<file path="config.mk">
export PLATFORM = asap7
export DESIGN_NAME = axis_packet_sink
export DESIGN_NICKNAME = d
export VERILOG_FILES = /design/src/rtl/axis_pkg.sv /design/src/rtl/axis_ready_gen.sv /design/src/rtl/axis_packet_sink.sv
export SDC_FILE = /design/constraint.sdc
export NUM_CORES = 1
export LEC_CHECK = 0
export BUFFER_PORTS_ARGS = -buffer_cell BUFx2_ASAP7_75t_R
export CORE_MARGIN = 1.5
export CORE_UTILIZATION = 40
export CORNER = TC
export CTS_BUF_LIST = BUFx16f_ASAP7_75t_R
export DETAILED_ROUTE_END_ITERATION = 10
export GPL_ROUTABILITY_DRIVEN = 0
export PLACE_DENSITY = 0.64
export SYNTH_ARGS = -nofsm -noshare
export SYNTH_HDL_FRONTEND = slang
export SYNTH_SLANG_ARGS = --single-unit
</file>
<file path="constraint.sdc">
# times in ps, capacitances in fF
create_clock -name clk -period 320 [get_ports clk]
set_clock_uncertainty 15 [all_clocks]
set_input_delay 64 -clock clk [delete_from_list [all_inputs] [get_ports clk]]
set_output_delay 64 -clock clk [all_outputs]
set_load 1 [all_outputs]
</file>
<file path="src/rtl/axis_pkg.sv">
// Shared types and helpers for the AXI-Stream sink-side blocks.
// Holds the sink FSM state type, the ready-phase width and a saturating counter increment.
package axis_pkg;

    typedef enum logic [1:0] {
        RECV   = 2'd0,
        DRAIN  = 2'd1,
        REPORT = 2'd2
    } state_e;

    localparam int PHASE_W = 2;

    // Increments a counter of 'width' bits (width <= 32), sticking at all-ones.
    function automatic logic [31:0] sat_inc(input logic [31:0] value, input int unsigned width);
        logic [31:0] max_val;
        max_val = 32'hFFFF_FFFF >> (32 - width);
        return (value == max_val) ? value : value + 32'd1;
    endfunction

endpackage

</file>
<file path="src/rtl/axis_ready_gen.sv">
// TREADY pattern generator: a free-running 2-bit phase selects one stall_mask bit per cycle.
// The ready output is registered one cycle ahead so it never depends on the stream inputs.
module axis_ready_gen
    import axis_pkg::*;
(
    input  logic       clk,
    input  logic       reset_n,
    input  logic [3:0] i_stall_mask,
    input  logic       i_block_next,
    output logic       o_ready
);

    logic [PHASE_W-1:0] r_phase;
    logic [PHASE_W-1:0] w_phase_next;
    logic               r_ready;

    assign w_phase_next = r_phase + 1'b1;

    // r_ready holds the value for the cycle in which r_phase == w_phase_next.
    always_ff @(posedge clk or negedge reset_n) begin
        if (!reset_n) begin
            r_phase <= '0;
            r_ready <= 1'b0;
        end else begin
            r_phase <= w_phase_next;
            r_ready <= i_stall_mask[w_phase_next] && !i_block_next;
        end
    end

    assign o_ready = r_ready;

endmodule

</file>
<file path="src/rtl/axis_packet_sink.sv">
// AXI-Stream packet sink: checks packet length and data sequence, sums the payload
// and reports each packet with a one-cycle pulse plus saturating packet/error counters.
module axis_packet_sink
    import axis_pkg::*;
#(
    parameter int DATA_WIDTH  = 8,
    parameter int PACKET_SIZE = 8,
    parameter int CNT_WIDTH   = 16,
    parameter int CHECK_SEQ   = 1
) (
    input  logic                  clk,
    input  logic                  reset_n,
    input  logic [DATA_WIDTH-1:0] s_tdata,
    input  logic                  s_tvalid,
    output logic                  s_tready,
    input  logic                  s_tlast,
    input  logic [3:0]            stall_mask,
    output logic                  pkt_done,
    output logic [DATA_WIDTH-1:0] pkt_sum,
    output logic                  pkt_len_err,
    output logic                  pkt_seq_err,
    output logic [CNT_WIDTH-1:0]  pkt_count,
    output logic [CNT_WIDTH-1:0]  err_count
);

    localparam int            BW        = $clog2(PACKET_SIZE);
    localparam logic [BW-1:0] LAST_BEAT = BW'(PACKET_SIZE - 1);

    state_e                r_state;
    logic [BW-1:0]         r_beat_cnt;
    logic [DATA_WIDTH-1:0] r_sum;
    logic                  r_len_err;
    logic                  r_seq_err;
    logic [DATA_WIDTH-1:0] r_expected;
    logic                  r_seq_valid;

    logic                  r_pkt_done;
    logic [DATA_WIDTH-1:0] r_pkt_sum;
    logic                  r_pkt_len_err;
    logic                  r_pkt_seq_err;
    logic [CNT_WIDTH-1:0]  r_pkt_count;
    logic [CNT_WIDTH-1:0]  r_err_count;

    logic                  w_ready;
    logic                  w_xfer;
    logic [DATA_WIDTH-1:0] w_sum_add;
    logic                  w_seq_bad;
    logic                  w_last_beat;
    logic                  w_report;
    logic [DATA_WIDTH-1:0] w_rep_sum;
    logic                  w_rep_len;
    logic                  w_rep_seq;

    axis_ready_gen u_ready_gen (
        .clk          (clk),
        .reset_n      (reset_n),
        .i_stall_mask (stall_mask),
        .i_block_next (w_report),
        .o_ready      (w_ready)
    );

    assign w_xfer      = s_tvalid && w_ready;
    assign w_sum_add   = r_sum + s_tdata;
    assign w_seq_bad   = (CHECK_SEQ != 0) && r_seq_valid && (s_tdata != r_expected);
    assign w_last_beat = (r_beat_cnt == LAST_BEAT);

    // The report is captured on the TLAST edge so pkt_done and its payload appear together
    // during the single REPORT cycle.
    assign w_report  = w_xfer && s_tlast && (r_state != REPORT);
    assign w_rep_sum = (r_state == RECV) ? w_sum_add : r_sum;
    assign w_rep_len = (r_state == RECV) ? !w_last_beat : r_len_err;
    assign w_rep_seq = r_seq_err || w_seq_bad;

    always_ff @(posedge clk or negedge reset_n) begin
        if (!reset_n) begin
            r_state       <= RECV;
            r_beat_cnt    <= '0;
            r_sum         <= '0;
            r_len_err     <= 1'b0;
            r_seq_err     <= 1'b0;
            r_expected    <= '0;
            r_seq_valid   <= 1'b0;
            r_pkt_done    <= 1'b0;
            r_pkt_sum     <= '0;
            r_pkt_len_err <= 1'b0;
            r_pkt_seq_err <= 1'b0;
            r_pkt_count   <= '0;
            r_err_count   <= '0;
        end else begin
            r_pkt_done <= 1'b0;

            // Sequence tracking spans packet boundaries and the DRAIN state.
            if (w_xfer) begin
                r_expected  <= s_tdata + 1'b1;
                r_seq_valid <= 1'b1;
                if (w_seq_bad) begin
                    r_seq_err <= 1'b1;
                end
            end

            case (r_state)
                RECV: begin
                    if (w_xfer) begin
                        r_sum <= w_sum_add;
                        if (s_tlast) begin
                            r_state <= REPORT;
                        end else if (w_last_beat) begin
                            r_len_err <= 1'b1;
                            r_state   <= DRAIN;
                        end else begin
                            r_beat_cnt <= r_beat_cnt + 1'b1;
                        end
                    end
                end
                DRAIN: begin
                    if (w_xfer && s_tlast) begin
                        r_state <= REPORT;
                    end
                end
                REPORT: begin
                    r_beat_cnt <= '0;
                    r_sum      <= '0;
                    r_len_err  <= 1'b0;
                    r_seq_err  <= 1'b0;
                    r_state    <= RECV;
                end
                default: begin
                    r_state <= RECV;
                end
            endcase

            if (w_report) begin
                r_pkt_done    <= 1'b1;
                r_pkt_sum     <= w_rep_sum;
                r_pkt_len_err <= w_rep_len;
                r_pkt_seq_err <= w_rep_seq;
                r_pkt_count   <= CNT_WIDTH'(sat_inc(32'(r_pkt_count), CNT_WIDTH));
                if (w_rep_len || w_rep_seq) begin
                    r_err_count <= CNT_WIDTH'(sat_inc(32'(r_err_count), CNT_WIDTH));
                end
            end
        end
    end

    assign s_tready    = w_ready;
    assign pkt_done    = r_pkt_done;
    assign pkt_sum     = r_pkt_sum;
    assign pkt_len_err = r_pkt_len_err;
    assign pkt_seq_err = r_pkt_seq_err;
    assign pkt_count   = r_pkt_count;
    assign err_count   = r_err_count;

endmodule
</file>
* Word level (Yosys, flattened, before mapping)
Cells that the tools add are included.
Word-level totals: memory bits (writable) 0, bits in latches 0, memory bits (read-only) 0, output and inout bits 44, word-level logic and storage cells 80, memories 0, flip-flop bits (word level) 70
Cells by class: $mul 0, reduce and logical (&&, ||, !) cells 20, eq/ne operators 13, order comparisons 1, bitwise gates (word level) 2, shift operators 0, div/mod/pow operators 0, add/subtract/negate cells 6, muxes and demuxes 23
Operator list (count):
- 16-bit by 1-bit adder with 16-bit output, second input constant | 2
- 16-bit == test, second input constant | 2
- 8-bit 2-to-1 mux | 2
- 8-bit case mux with 2 select lines | 1
- 2-bit != test, second input constant | 6
- 1-bit 2-to-1 mux | 9
- 3-bit 2-to-1 mux | 3
- 8-bit by 1-bit adder with 8-bit output, second input constant | 1
- 8-bit adder | 1
- 2-bit 2-to-1 mux | 4
- 8-bit != test | 1
- 4-bit AND reduction | 2
- 3-bit case mux with 2 select lines | 1
- 2-bit AND reduction | 3
- 3-bit AND reduction | 2
- 2-bit nonzero test | 3
- 1-bit logical AND | 5
- 2-bit case mux with 2 select lines | 1
- 3-bit by 1-bit adder with 3-bit output, second input constant | 1
- 3-bit == test, second input constant | 1
- 2-bit by 3-bit < comparator with 1-bit output, second input constant | 1
- 3-bit != test, second input constant | 1
- 2-bit by 1-bit adder with 2-bit output, second input constant | 1
- 1-bit binary-select mux with 2-bit select | 1
- 7 further kinds | 10

* Logic depth before layout (Yosys ltp)
Gate-level depths: netlist of run 1.
word-level depth 5, depth in mapped cells 10, depth with buffers taken out 10

* Hierarchy
A second synthesis of run 1 with hierarchy kept.
Unflattened totals: cell total of the unflattened synthesis 380, area, all modules 56.964 um^2
Modules (own cells, without submodules):
- axis_packet_sink | area each 54.879 um^2, times used 1, cells an instance 366
- axis_ready_gen | area each 2.085 um^2, times used 1, cells an instance 14

* Worst setup path before layout of run 1
No wires, ideal clock.
path type input-to-reg, start point input port s_tdata[0], end point register r_pkt_sum[6] (netlist: pkt_sum[6]), data arrival time 318.6 ps, cell stages on the path 10, required time 278.1 ps, path buffers 1, path slack -40.6 ps, cell sequence BUFx3 -> AND2x2 -> FAx1 -> INVx1 -> MAJx2 -> AO221x1 -> OA211x2 -> XNOR2x2 -> AO221x1 -> OAI21x1
On the way: word-level cells in the longest chain between the ends 2
Ends and longest elaborated chain:
- from (decl) | RTL line axis_packet_sink.sv:13 | input logic [DATA_WIDTH-1:0] s_tdata,
- 8-bit adder | RTL line axis_packet_sink.sv:63 | assign w_sum_add = r_sum + s_tdata;
- 8-bit 2-to-1 mux | RTL line axis_packet_sink.sv:70 | assign w_rep_sum = (r_state == RECV) ? w_sum_add : r_sum;
- to (signal assigned) | RTL line axis_packet_sink.sv:134 | r_pkt_sum <= w_rep_sum;
- to (decl) | RTL line axis_packet_sink.sv:38 | logic [DATA_WIDTH-1:0] r_pkt_sum;
Every way passes these cells. A chain may end at the register's enable or synchronous reset.

* Final worst setup path of run 1
start point register r_err_count[4] (netlist: err_count[4]), end point register r_err_count[8] (netlist: err_count[8])
On the way: word-level cells in the longest chain between the ends 3, elaborated cells on any way between the ends 4, those cells by class add/sub: 1; eq/ne: 1; bitwise: 1; reduce/logical: 1
Ends and longest elaborated chain:
- from (decl) | RTL line axis_packet_sink.sv:42 | logic [CNT_WIDTH-1:0] r_err_count;
- from (signal assigned) | RTL line axis_packet_sink.sv:139 | r_err_count <= CNT_WIDTH'(sat_inc(32'(r_err_count), CNT_WIDTH));
- parallel branches: the longest is 3 deep, another holds 16-bit by 1-bit adder with 16-bit output
Several ways; the timed one is not identified.

==> results of run 1 <==
[flip-flops by register name, summed over array words and instances (netlist names)]
name,count
err_count,16
pkt_count,16
pkt_sum,8
r_expected,8
r_sum,8
r_beat_cnt,3
r_state,2
u_ready_gen.r_phase,2
pkt_done,1
pkt_len_err,1
pkt_seq_err,1
r_len_err,1
r_seq_err,1
r_seq_valid,1
u_ready_gen.o_ready,1
[cell usage after synthesis (all sizes together)]
master / count / area, um2
OA21: 15 / 1.53
OR2: 7 / 0.612
OR3: 15 / 1.31
DFFASRHQN: 70 / 26.5
AOI21: 11 / 1.28
FA: 1 / 0.204
OR5: 4 / 0.481
AND2: 15 / 1.31
BUF: 16 / 1.37
NOR3: 4 / 0.642
NOR2: 14 / 1.22
XNOR2: 34 / 5.48
TIEHI: 1 / 0.0437
MAJ: 6 / 0.787
AO21: 13 / 1.14
OA211: 6 / 0.700
AO221: 10 / 1.46
XOR2: 12 / 1.92
OAI21: 11 / 1.28
AO31: 1 / 0.233
AO22: 1 / 0.131
OR4: 10 / 1.02
INV: 68 / 3.02
AND3: 13 / 1.14
OAI22: 4 / 0.583
AND5: 3 / 0.350
AOI211: 1 / 0.175
AND4: 5 / 0.510
NAND2: 20 / 1.75
[cells by family after synthesis]
family,count (synthesis)
other,1
buffers and inverters,84
XOR/XNOR,46
AND/OR/NAND/NOR,110
adder cells (fa/ha/maj),7
AO/OA/AOI/OAI,73
flip-flops,70
[cell type report]
type / count / share of cell area
Clock buffer: 9 / 0.0375
Clock inverter: 6 / 0.00493
Inverter: 68 / 0.0396
Multi-Input combinational cell: 236 / 0.355
Sequential cell: 70 / 0.345
Tap cell: 88 / 0.0334
Tie cell: 70 / 0.0398
Timing Repair Buffer: 136 / 0.144
[worst max-delay path: stages, from the launching register on]
cell and delay [ps]:
DFFASRHQNx1 59, OR5x1 54, OR3x1 35, OR5x1 46, NOR3x1 23, NOR2x1 28, AND3x2 29, XNOR2x2 29
[how the worst max path moves through the flow]
| stage | slack [ps] | endpoint | depth (start not counted) |
|---|---|---|---|
| after detailed placement | -44 | pkt_sum[6]$_DFFE_PN0P_ | 10 |
| after global placement | -43 | pkt_sum[6]$_DFFE_PN0P_ | 10 |
| after floorplan | -35 | pkt_sum[6]$_DFFE_PN0P_ | 10 |
| after CTS | -22 | err_count[8]$_DFFE_PN0P_ | 7 |
| final | -20 | err_count[8]$_DFFE_PN0P_ | 7 |
| after global routing | -31 | err_count[8]$_DFFE_PN0P_ | 7 |
[layer usage]
| layer | track usage | routed length (um) | up-vias |
|---|---|---|---|
| M1 | - | - | 1611 |
| M2 | 0.148 | 475 | 2353 |
| M3 | 0.118 | 528 | 189 |
| M4 | 0.0201 | 94 | 32 |
| M5 | 0.0242 | 34 | 0 |
| M6 | 0 | 0 | 0 |
| M7 | 0 | 0 | - |
[layout by cell type (no fill, tap or decap), drive strengths merged, types with 11 or more instances in the layout]
| cell | count |
|---|---|
| AOI21 | 11 |
| XOR2 | 12 |
| OA21 | 15 |
| NAND2 | 20 |
| AO21 | 13 |
| DFFASRHQN | 70 |
| OAI21 | 11 |
| TIEHI | 70 |
| XNOR2 | 34 |
| AND3 | 13 |
| NOR2 | 14 |
| INV | 74 |
| BUF | 145 |
| AND2 | 15 |
| OR3 | 15 |
[power groups by stage]
stage | Sequential, mW | Clock [mW] | Combinational, mW
5_1_grt | 0.371 | 0.326 | 0.461
6_report | 0.366 | 0.312 | 0.437
3_3_place_gp | 0.369 | 0 | 0.422
2_1_floorplan | 0.383 | 0 | 0.265
4_1_cts | 0.366 | 0.317 | 0.440
3_5_place_dp | 0.370 | 0 | 0.427
[repair_timing]
item,4_1_cts,5_1_grt
pin swaps,21,2
setup endpoints to repair,20,26
gates resized for setup,2,1
setup buffers,4,1
==> run metrics, run 1 <==
post-layout min period=340 ps; sw power=0.353 mW; CTS tree=built; Filler cells=758; Tot Pwr=1.11 mW; Routed Antenna Nets=0; Clk pwr share=0.280; status=finished with violations; area share of fa/ha/maj cells after synthesis=0.0170; Worst EP required=333 ps; first-pass GRT wire length=1.87 mm; Slew @ Worst Pin=126 ps; Routed WL per cell=1.66 um; HPWL Detailed=860 um; Worst slew margin=0.606; R2R Path Start=err_count[4]$_DFFE_PN0P_; share of layout cells above drive strength 1=0.418; P per Cell Area=14500 nW/um2; Total Routed Length=1.13 mm; Core Area=143 um2; distinct cell type count after synthesis=35; CTS root buf=BUFx16f; number of global-route vias before repair=3862; Max-cap violations=0; FF/Latch Area=26.5 um2; Tcrit/Tclk final=1.06; Area Growth Syn to Fin=32.1%; placed cells=664; Vias=4185; register-to-register path setup slack=-20 ps; critical path endpoint category=register; die width=15.1 um; final hold vios=0; total internal power=0.762 mW; Overall Global Routing Usage=0.0634; largest family of logic cells by synthesized area=simple AND/OR/NAND/NOR gates; critical setup path kind=reg -> reg; largest net degree at the start of global routing=71; Critical Path AT=352 ps; area of the multi-input gates=27.3 um2; clk sinks=70; sequential power share=0.328; Leakage=58.1 nW; Fmax=2940 MHz; simple-gate share of the synthesized area=0.178; r2r worst-path depth=7; Die Y-Extent=15.1 um; Ports=60; area post-placement=73.2 um2; fin. max-slew vios=0; XOR/XNOR Fraction of Synth Area=0.127; RR Endpoint=err_count[8]$_DFFE_PN0P_; maximum clock path buffer count=2; initial drt markers=104; worst skew pair latency=49 ps; # rows=44; Clk pin slew, worst setup/hold paths=10 ps; final net count=608; CTS Buf Count=9; CP max FO=5; Setup TNS Final=-220 ps; post-route design area=76.9 um2; switch share=0.317; die footprint=227 um2; Port Buffer Count=59; DR pass1 iterations=2; Seq/Total Area, Yosys=0.456; antenna cells=0; CP startpoint=err_count[4]$_DFFE_PN0P_; worst vdd ir=3840 uV; HP Class=in -> async; mean area per synthesized cell=0.149 um2; DRC Markers=0; final std cells w/o fill=683; Synth Instances=391; combinational share of power=0.392; YS warnings=1; RSZ-0062 raised after global routing=yes; Startpoint Class=register; htree depth=3; total gr overflow=0; starting density of the core=0.407; post-synthesis compound-gate area fraction=0.146; Hold Slack=26.6 ps; Final Core Density=0.538; failing checks=setup timing; DP Worst Slack=-43.7 ps; Post-CTS Hold Fix Bufs=0; mean number of vias per cell=6.13; # setup viols final=18; #FFs+latches synth=70; final worst slack=-19.7 ps; mapped cell area=58.2 um2
Power figures use the tool's default switching activity.
==> run 2: changes to the inputs <==
--- a/config.mk
+++ b/config.mk
@@ -12,7 +12,7 @@
 export CTS_BUF_LIST = BUFx16f_ASAP7_75t_R
 export DETAILED_ROUTE_END_ITERATION = 10
 export GPL_ROUTABILITY_DRIVEN = 0
-export PLACE_DENSITY = 0.64
+export PLACE_DENSITY = 0.62
 export SYNTH_ARGS = -nofsm -noshare
 export SYNTH_HDL_FRONTEND = slang
 export SYNTH_SLANG_ARGS = --single-unit
==> constraint.sdc (replaced) <==
# times in ps, capacitances in fF
create_clock -name clk -period 345 [get_ports clk]
set_clock_uncertainty 15 [all_clocks]
set_input_delay 69 -clock clk [delete_from_list [all_inputs] [get_ports clk]]
set_output_delay 69 -clock clk [all_outputs]
set_load 1 [all_outputs]
==> run 2 against run 1 <==
The run still ends with setup timing unresolved. Final cell count is 3.2% lower. Clock-buffer cell count stayed put. Flip-flop and latch count stayed put. Hold slack worse by 0.47 ps. Final area is 2.1% lower. Clock power is 6.7% lower. Setup slack better by 14 ps. Largest cell class unchanged.
==> run metrics, run 2 (synthesis results as in run 1) <==
Slew @ Worst Pin=131 ps (+4.52 ps); Setup TNS Final=-6.96 ps (+213 ps); Area Growth Syn to Fin=29.3%; share of layout cells above drive strength 1=0.398 (-0.0206); Ports=60 (unchanged); final worst slack=-5.71 ps (+14.0 ps); post-layout min period=351 ps (+11.0 ps); Worst EP required=358 ps (+25 ps); DRC Markers=0 (unchanged); Filler cells=755 (-0.40%); Total Routed Length=1.14 mm (+0.44%); area of the multi-input gates=27.4 um2 (+0.21%); HPWL Detailed=894 um (+4.0%); final hold vios=0 (unchanged); Top cell by count, worst path=OR5x1; Leakage=55.8 nW (-4.0%); HP Class=in -> async; CP startpoint=err_count[0]$_DFFE_PN0P_; Routed WL per cell=1.72 um (+3.8%); CTS tree=built; largest net degree at the start of global routing=43 (-39%); final net count=586 (-3.6%); critical setup path kind=reg -> reg; die width=15.1 um (unchanged); initial drt markers=93 (-11%); Worst slew margin=0.592 (-0.0141); CTS Buf Count=9 (unchanged); Port Buffer Count=59 (unchanged); DP Worst Slack=-20.5 ps (+23.2 ps); R2R Path Start=err_count[0]$_DFFE_PN0P_; most frequent cells in the layout=DFFASRHQNx1, TIEHIx1, INVx1, BUFx2, BUFx3; post-route design area=75.3 um2 (-2.1%); Core Area=143 um2 (unchanged); Vias=4068 (-2.8%); Max-cap violations=0 (unchanged); Critical Path, Cell by Cell=OR5x1, OR3x1, OR5x1, NOR3x1, OR5x2, BUFx6f, NOR2x2, XNOR2x2; register-to-register path setup slack=-6 ps (+14 ps); Critical Path AT=364 ps (+11 ps); RR Endpoint=err_count[13]$_DFFE_PN0P_; number of global-route vias before repair=3848 (-0.36%); fin. max-slew vios=0 (unchanged); starting density of the core=0.407 (unchanged); Overall Global Routing Usage=0.0633 (-0.0000917); Hold Slack=26.1 ps (-0.467 ps); Post-CTS Hold Fix Bufs=0 (unchanged); Die Y-Extent=15.1 um (unchanged); crit path to=err_count[13]$_DFFE_PN0P_; Clk pin slew, worst setup/hold paths=10 ps (about the same); # setup viols final=2 (-16); P per Cell Area=13500 nW/um2 (-6.7%); total gr overflow=0 (unchanged); critical path endpoint category=register; die footprint=227 um2 (unchanged); antenna cells=0 (unchanged); worst skew pair latency=47 ps (-2 ps); htree depth=3 (unchanged); max incr delay on CP=59 ps (about the same); Startpoint Class=register; area post-placement=71.5 um2 (-2.4%); CTS root buf=BUFx16f; clk sinks=70 (unchanged); Routed Antenna Nets=0 (unchanged); mean number of vias per cell=6.15 (+0.44%); worst vdd ir=3830 uV (-0.28%); Tcrit/Tclk final=1.02 (-0.0451); RSZ-0062 raised after global routing=yes; r2r worst-path depth=8 (+1); first-pass GRT wire length=1.86 mm (-0.38%); CP max FO=4 (-1); Tot Pwr=1.02 mW (-8.7%); DR pass1 iterations=4 (+2); maximum clock path buffer count=2 (unchanged); status=finished with violations; # rows=44 (unchanged); Fmax=2850 MHz (-3.1%); Worst path slowest cell=DFFASRHQNx1; FF/Latch Area=26.5 um2 (unchanged); failing checks=setup timing
==> run 2: cell types whose count changed in the layout (fill, tap and decap cells not counted), sizes merged <==
| cell | previous run | this run |
|---|---|---|
| BUF | 145 | 123 |
==> run 2: power by group <==
| part | internal (mW) | switching (mW) | total [mW] |
|---|---|---|---|
| registers | 0.294 | 0.0487 | 0.343 |
| clock network | 0.184 | 0.107 | 0.291 |
| logic | 0.214 | 0.170 | 0.384 |
==> run 2: through the flow <==
stage | instances | util
floorplan | 460 | -
global placement | 642 | 0.500
detailed placement | 642 | 0.500
CTS | 659 | 0.525
global route | 661 | 0.526
finish | 661 | 0.526
==> run 2: per-layer routing <==
layer  vias up  routed length [um]  track usage
M1        1566                   -            -
M2        2286                 480        0.150
M3         179                 538        0.119
M4          37                  92       0.0215
M5           0                  26       0.0194
M6           0                   0            0
M7           -                   0            0
==> run 2: how the worst min path moves through the flow <==
stage / from / end / slack [ps] / depth (start not counted)
after floorplan: reset_n / err_count[0]$_DFFE_PN0P_ / 33 / 0
final: reset_n / pkt_count[13]$_DFFE_PN0P_ / 26 / 1
after global placement: pkt_sum[4]$_DFFE_PN0P_ / pkt_sum[4]$_DFFE_PN0P_ / 42 / 1
after detailed placement: r_seq_valid$_DFFE_PN0P_ / r_seq_valid$_DFFE_PN0P_ / 41 / 1
after CTS: reset_n / pkt_count[10]$_DFFE_PN0P_ / 28 / 1
after global routing: reset_n / pkt_count[14]$_DFFE_PN0P_ / 28 / 1
==> run 2: final cells by class <==
type                            instances  area share
Multi-Input combinational cell        236       0.364
Clock inverter                          6     0.00523
Timing Repair Buffer                  114       0.125
Inverter                               68      0.0403
Tie cell                               70      0.0407
Tap cell                               88      0.0341
Sequential cell                        70       0.353
Clock buffer                            9      0.0383
==> run 2: what timing repair did <==
item,in CTS,in global routing
setup endpoints to repair,10,11
pin swaps,5,11
resized for setup,3,1
setup buffers,2,2
==> run 2: worst max-delay path, delay by kind of cell (launching register included) <==
kind	cells	cell delay (ps)
XOR/XNOR	1	29
buffers and inverters	1	20
flip-flops	1	59
AND/OR/NAND/NOR	6	208
